File: src/rtl/rv_arb_pkg.sv
// rv_arb_pkg: arbiter state type and the round-robin search shared by rv_arb_mux.
package rv_arb_pkg;
  localparam int MAX_CH = 16;
  localparam int MAX_CH_W = 4;
  typedef enum logic {IDLE, LOCKED} arb_state_e;
  // {found, index} of the first set bit in valid after ptr, wrapping at num_ch
  function automatic logic [MAX_CH_W:0] rr_next(input logic [MAX_CH-1:0] valid, input logic [MAX_CH_W-1:0] ptr, input int num_ch);
    logic [MAX_CH_W:0] res;
    logic [MAX_CH_W-1:0] c;
    res = '0;
    for (int i = MAX_CH; i >= 1; i--) begin
      if (i <= num_ch) begin
        c = MAX_CH_W'((int'(ptr) + i) % num_ch);
        if (valid[c]) res = {1'b1, c};
      end
    end
    return res;
  endfunction
endpackage

File: src/rtl/rv_arb_mux_if.sv
// rv_arb_mux_if: multi-sender input side and single receiver output side of rv_arb_mux.
interface rv_arb_mux_if #(
  parameter int DATA_WIDTH = 8,
  parameter int NUM_CH = 4
);
  localparam int CH_W = $clog2(NUM_CH);
  logic [NUM_CH-1:0] in_valid;
  logic [NUM_CH-1:0][DATA_WIDTH-1:0] in_data;
  logic [NUM_CH-1:0] in_last;
  logic [NUM_CH-1:0] in_ready;
  logic out_valid;
  logic [DATA_WIDTH-1:0] out_data;
  logic out_last;
  logic [CH_W-1:0] out_ch;
  logic out_ready;
  modport master (output in_valid, in_data, in_last, out_ready, input in_ready, out_valid, out_data, out_last, out_ch);
  modport slave (input in_valid, in_data, in_last, out_ready, output in_ready, out_valid, out_data, out_last, out_ch);
endinterface

File: src/rtl/rv_skid_buffer.sv
// rv_skid_buffer: two-entry ready/valid buffer; in_ready comes from a flop so out_ready never
// reaches the upstream side combinationally.
module rv_skid_buffer #(
  parameter int W = 8
) (
  input  logic         clk,
  input  logic         reset_n,
  input  logic         in_valid,
  input  logic [W-1:0] in_data,
  output logic         in_ready,
  output logic         out_valid,
  output logic [W-1:0] out_data,
  input  logic         out_ready
);
  logic main_v_q, main_v_d, skid_v_q, skid_v_d;
  logic [W-1:0] main_q, main_d, skid_q, skid_d;
  logic take, main_free;
  always_comb begin
    take = in_valid && !skid_v_q;
    main_free = !main_v_q || out_ready;
    main_v_d = main_free ? (skid_v_q || take) : main_v_q;
    main_d = !main_free ? main_q : skid_v_q ? skid_q : take ? in_data : main_q;
    skid_v_d = !main_free && (skid_v_q || take);
    skid_d = (take && !main_free) ? in_data : skid_q;
  end
  always_ff @(posedge clk or negedge reset_n)
    if (!reset_n) begin
      main_v_q <= 1'b0;
      skid_v_q <= 1'b0;
      main_q <= '0;
      skid_q <= '0;
    end else begin
      main_v_q <= main_v_d;
      skid_v_q <= skid_v_d;
      main_q <= main_d;
      skid_q <= skid_d;
    end
  assign in_ready = reset_n && !skid_v_q;
  assign out_valid = main_v_q;
  assign out_data = main_q;
endmodule

File: src/rtl/rv_arb_mux.sv
// rv_arb_mux: round-robin NUM_CH-to-1 ready/valid arbiter-multiplexer with optional
// whole-packet grant lock and a skid-buffered registered output.
module rv_arb_mux
  import rv_arb_pkg::*;
#(
  parameter int DATA_WIDTH = 8,
  parameter int NUM_CH = 4,
  parameter int LOCK_ON_LAST = 1
) (
  input logic clk,
  input logic reset_n,
  rv_arb_mux_if.slave bus
);
  localparam int CH_W = $clog2(NUM_CH);
  typedef struct packed {
    logic [DATA_WIDTH-1:0] data;
    logic last;
    logic [CH_W-1:0] ch;
  } beat_t;
  arb_state_e state_q, state_d;
  logic [CH_W-1:0] rr_ptr_q, rr_ptr_d, lock_ch_q, lock_ch_d, grant;
  logic grant_valid, skid_ready, accept;
  logic [MAX_CH-1:0] valid_ext;
  logic [MAX_CH_W:0] rr;
  logic rr_unused;
  beat_t in_beat, out_beat;
  always_comb begin
    valid_ext = '0;
    valid_ext[NUM_CH-1:0] = bus.in_valid;
    rr = rr_next(valid_ext, MAX_CH_W'(rr_ptr_q), NUM_CH);
    grant = state_q == LOCKED ? lock_ch_q : rr[CH_W-1:0];
    grant_valid = state_q == LOCKED ? bus.in_valid[lock_ch_q] : rr[MAX_CH_W];
    accept = grant_valid && skid_ready;
    bus.in_ready = '0;
    bus.in_ready[grant] = accept;
    in_beat = '{data: bus.in_data[grant], last: bus.in_last[grant], ch: grant};
    rr_ptr_d = accept ? grant : rr_ptr_q;
    lock_ch_d = accept ? grant : lock_ch_q;
    state_d = !accept ? state_q : (LOCK_ON_LAST != 0 && !bus.in_last[grant]) ? LOCKED : IDLE;
  end
  assign rr_unused = ^rr;
  // rr_ptr starts at the last channel so channel 0 is searched first
  always_ff @(posedge clk or negedge reset_n)
    if (!reset_n) begin
      state_q <= IDLE;
      rr_ptr_q <= CH_W'(NUM_CH - 1);
      lock_ch_q <= '0;
    end else begin
      state_q <= state_d;
      rr_ptr_q <= rr_ptr_d;
      lock_ch_q <= lock_ch_d;
    end
  rv_skid_buffer #(.W($bits(beat_t))) u_skid (
    .clk(clk),
    .reset_n(reset_n),
    .in_valid(grant_valid),
    .in_data(in_beat),
    .in_ready(skid_ready),
    .out_valid(bus.out_valid),
    .out_data(out_beat),
    .out_ready(bus.out_ready)
  );
  assign bus.out_data = out_beat.data;
  assign bus.out_last = out_beat.last;
  assign bus.out_ch = out_beat.ch;
endmodule

File: src/flat_wrapper.sv
// flat-port wrapper written by rule: the top's interface ports become plain ports
module rv_arb_mux_flat import rv_arb_pkg::*;
#(
  parameter int DATA_WIDTH = 8,
  parameter int NUM_CH = 4,
  parameter int LOCK_ON_LAST = 1
)
  (clk, reset_n, bus_in_valid, bus_in_data, bus_in_last, bus_out_ready, bus_in_ready, bus_out_valid, bus_out_data, bus_out_last, bus_out_ch);
  rv_arb_mux_if #(.DATA_WIDTH(DATA_WIDTH), .NUM_CH(NUM_CH)) bus_i ();
  input logic clk;
  input logic reset_n;
  input wire logic [$bits(bus_i.in_valid)-1:0] bus_in_valid;
  input wire logic [$bits(bus_i.in_data)-1:0] bus_in_data;
  input wire logic [$bits(bus_i.in_last)-1:0] bus_in_last;
  input wire logic [$bits(bus_i.out_ready)-1:0] bus_out_ready;
  output wire logic [$bits(bus_i.in_ready)-1:0] bus_in_ready;
  output wire logic [$bits(bus_i.out_valid)-1:0] bus_out_valid;
  output wire logic [$bits(bus_i.out_data)-1:0] bus_out_data;
  output wire logic [$bits(bus_i.out_last)-1:0] bus_out_last;
  output wire logic [$bits(bus_i.out_ch)-1:0] bus_out_ch;
  assign bus_i.in_valid = bus_in_valid;
  assign bus_i.in_data = bus_in_data;
  assign bus_i.in_last = bus_in_last;
  assign bus_i.out_ready = bus_out_ready;
  assign bus_in_ready = bus_i.in_ready;
  assign bus_out_valid = bus_i.out_valid;
  assign bus_out_data = bus_i.out_data;
  assign bus_out_last = bus_i.out_last;
  assign bus_out_ch = bus_i.out_ch;
  rv_arb_mux #(.DATA_WIDTH(DATA_WIDTH), .NUM_CH(NUM_CH), .LOCK_ON_LAST(LOCK_ON_LAST)) u_core (.clk(clk), .reset_n(reset_n), .bus(bus_i));
endmodule
File: config.mk
export PLATFORM = asap7
export DESIGN_NAME = rv_arb_mux_flat
export DESIGN_NICKNAME = d
export VERILOG_FILES = /design/src/rtl/rv_arb_pkg.sv /design/src/rtl/rv_arb_mux_if.sv /design/src/rtl/rv_skid_buffer.sv /design/src/rtl/rv_arb_mux.sv /design/src/flat_wrapper.sv
export SDC_FILE = /design/constraint.sdc
export NUM_CORES = 1
export LEC_CHECK = 0
export BUFFER_PORTS_ARGS = -buffer_cell BUFx2_ASAP7_75t_R
export CAP_MARGIN = 20
export CORE_UTILIZATION = 55
export CORNER = BC
export CTS_CLUSTER_DIAMETER = 8
export DETAILED_ROUTE_END_ITERATION = 6
export PLACE_DENSITY = 0.82
export SLEW_MARGIN = 0
export SYNTH_ARGS = -nofsm -noshare
export SYNTH_HDL_FRONTEND = slang
export SYNTH_HIERARCHICAL = 1
export SYNTH_MINIMUM_KEEP_SIZE = 0
export SYNTH_SLANG_ARGS = --single-unit
File: constraint.sdc
# times in ps, capacitances in fF
create_clock -name clk -period 287 [get_ports clk]
set_clock_uncertainty 20 [all_clocks]
set_input_delay 57.4 -clock clk [delete_from_list [all_inputs] [get_ports clk]]
set_output_delay 57.4 -clock clk [all_outputs]
set_load 2 [all_outputs]
==> results.yml <==
sta:
  setup_ws_ps: -8.92
  period_share_pct: 103
  setup_violations: 4
  min_period_ps: 296
  max_freq_mhz: 3380
  relSlewSlack_pct: 77.6
  whs_ps: 16.8
  tightest_slew_ps: 71.7
  drv_slew: 0
  grt_setup_unrepaired: "yes"
  finalHoldViolations: 0
detailed_routing:
  vias_per_cell: 6.16
  firstDrtPassIters: 3
  wl_um: 565
  vias: 2358
  drc_errors: 0
  wl_m3_um: 256
  wl_per_cell_um: 1.48
  wl_m2_um: 207
  m4_length_um: 75
  detail-route-antenna-nets: 0
  drt_iter0_markers: 45
setup_path:
  startpoint_type: "register"
  r2r_setup_slack_ps: 5
  endpoint_kind: "output port"
  critPathKind: "register to output port"
  cp.required_ps: 210
  cp_max_fo: 5
  arrival_ps: 219
clock_tree:
  cts.clk_slew.worst_paths_ps: 20
  clk_latency_ps: 36
  cts_buffers: 5
  clock_path_buffers: 2
  cts.sinks: 29
  root_buffer: "BUFx2"
  cts_tree: "built"
  h-tree-depth: 2
  hold_buffers: 0
yosys:
  yosys_warnings: 34
  yosysTopAreaCell: "DFFASRHQNx1"
  ys_types: 32
  synthArstFlopShare_pct: 100
  yosysMostFrequentCell: "OA21x2"
  synth_area_leaders: "DFFASRHQNx1, OA21x2, AOI21x1"
  synth_top_cells_by_count: "OA21x2, DFFASRHQNx1, NOR2x1"
  synth-seq-cells: 29
  syn_area_per_cell_um2: 0.135
  synthCells: 229
  synth_top_cell_area_share_pct: 35.7
  synth_ff_type: "DFFASRHQNx1"
  synthesis.area_um2: 30.8
  ys_seq_area_share_pct: 35.7
placed_design:
  port-buffer-count: 58
  post_dp_cell_area_um2: 36.9
  dp_hpwl_um: 428
  finalWeightedCongestion: 0.526
  pre_cts_slack_ps: 4.18
layout:
  syn_to_final_growth_pct: 27.2
  drive_gt1_share_pct: 45.0
  diodes: 0
  final_nets: 371
  final_design_area_no_fill_um2: 39.2
run_status:
  violations: "negative setup slack"
  status: "finished with violations"
global_route:
  grt_max_degree: 30
  grt_overflow: 0
  grt_pass1_vias: 2155
  grt_pass1_wl_um: 940
  grt_usage_pct: 8.02
pwr:
  power.density_mw_per_mm2: 38000
  vdd_drop_max_mv: 8.45
  power_leakage_nw: 19.5
die:
  core_um2: 54.3
  initial_utilization_pct: 56.7
  die_y_um: 9.49
  fp-row-count: 27
  die_w_um: 9.49
  dieArea_um2: 90.0
  num_io_pins: 59
flow_run:
  drv_cap: 0
worst_hold_path:
  hold_path_class: "input port to async pin"
==> layout by cell type, fill, tap and decap left out, types with 2 or more instances in the layout <==
master | Yosys | final
AOI211x1 | 8 | 8
DFFASRHQNx1 | 29 | 29
BUFx8 | 0 | 2
AOI21x1 | 19 | 19
OAI21x1 | 3 | 3
AO21x2 | 10 | 10
NOR2x1 | 25 | 25
BUFx3 | 2 | 22
INVx1 | 20 | 20
AND2x2 | 4 | 4
NAND2x1 | 16 | 16
OA21x2 | 34 | 34
AND3x1 | 9 | 9
OR3x1 | 2 | 2
BUFx6f | 5 | 5
BUFx2 | 7 | 59
AO21x1 | 16 | 16
TIEHIx1 | 2 | 29
OA211x2 | 3 | 3
==> metrics by stage <==
| step | instances | TNS (ps) | utilization [%] | power [mW] |
|---|---|---|---|---|
| 6_report | 383 | -33.5 | 72.2 | 1.49 |
| 5_1_grt | 383 | -63.5 | 72.2 | 1.54 |
| 4_1_cts | 379 | -37.3 | 71.2 | 1.45 |
| 3_5_place_dp | 364 | 0 | 68.0 | 1.27 |
| 3_3_place_gp | 364 | 0 | 68.0 | 1.26 |
| 2_1_floorplan | 256 | 0 | - | 1.20 |
==> power by group <==
part | switching [mW] | internal (mW) | leakage [nW]
clock | 0.0518 | 0.0778 | 0.750
sequential | 0.0689 | 0.277 | 3.44
combinational | 0.508 | 0.506 | 15.3
==> worst max-delay path, stage by stage (launching register included) <==
cell	delay, ps
DFFASRHQNx1	53
INVx1	14
OA211x2	28
OA211x2	24
OR2x6	23
BUFx6f	14
AND3x1	11
BUFx3	14
==> logic make-up (layout without fill, tap and decap cells) <==
kind of cell	count (synthesis)	in the layout	synth area share, %
flip-flops	29	29	35.7
AO/OA/AOI/OAI	98	98	35.5
other	2	29	0.284
buffers and inverters	38	111	9.84
AND/OR/NAND/NOR	62	62	18.7
==> flip-flops by register name (all words and copies together) (netlist names) <==
register and flops:
u_core/lock_ch_q 2, u_core/u_skid/skid_v_q 1, u_core/rr_ptr_q 2, u_core/state_q 1, u_core/u_skid/skid_q 11, u_core/u_skid/out_valid 1, u_core/u_skid/out_data 11
==> path summary, 6_finish.rpt <==
kind                                      from                        end  cells past startpoint
max                         u_core/rr_ptr_q[1]            bus_in_ready[0]                      7
min                                    reset_n        u_core/lock_ch_q[1]                      2
max reg2reg                 u_core/rr_ptr_q[1]  u_core/u_skid/out_data[9]                     13
min reg2reg                u_core/lock_ch_q[0]        u_core/lock_ch_q[0]                      1
max in group asynchronous              reset_n         u_core/rr_ptr_q[0]                      2
min in group clk                 bus_out_ready     u_core/u_skid/skid_v_q                      3
==> metal layers <==
layer / vias up / share of wire (%) / track usage, %
M1: 945 / - / -
M2: 1240 / 37 / 18.2
M3: 142 / 45 / 14.2
M4: 31 / 13 / 4.27
M5: 0 / 4.6 / 2.93
M6: 0 / 0 / 0
M7: - / 0 / 0
==> area by class of cell <==
cell class                 count  area, µm²
clock buffer                   8      0.948
timing repair buffer          81       6.59
timing repair inverter         1      0.102
sequential                    29       11.0
fill                         307       15.1
tie                           29       1.27
inverter                      21       1.02
tap                           54       1.57
multi-input combinational    160       16.7
==> timing repair <==
item                                    CTS  global route
gates resized for setup                   9             6
setup buffers                             6             4
pin swaps                                 3             1
hold endpoints to repair                  0             0
endpoints found under the setup margin    4             6
cloned                                    1             0
(Power assumes the default switching activity.)
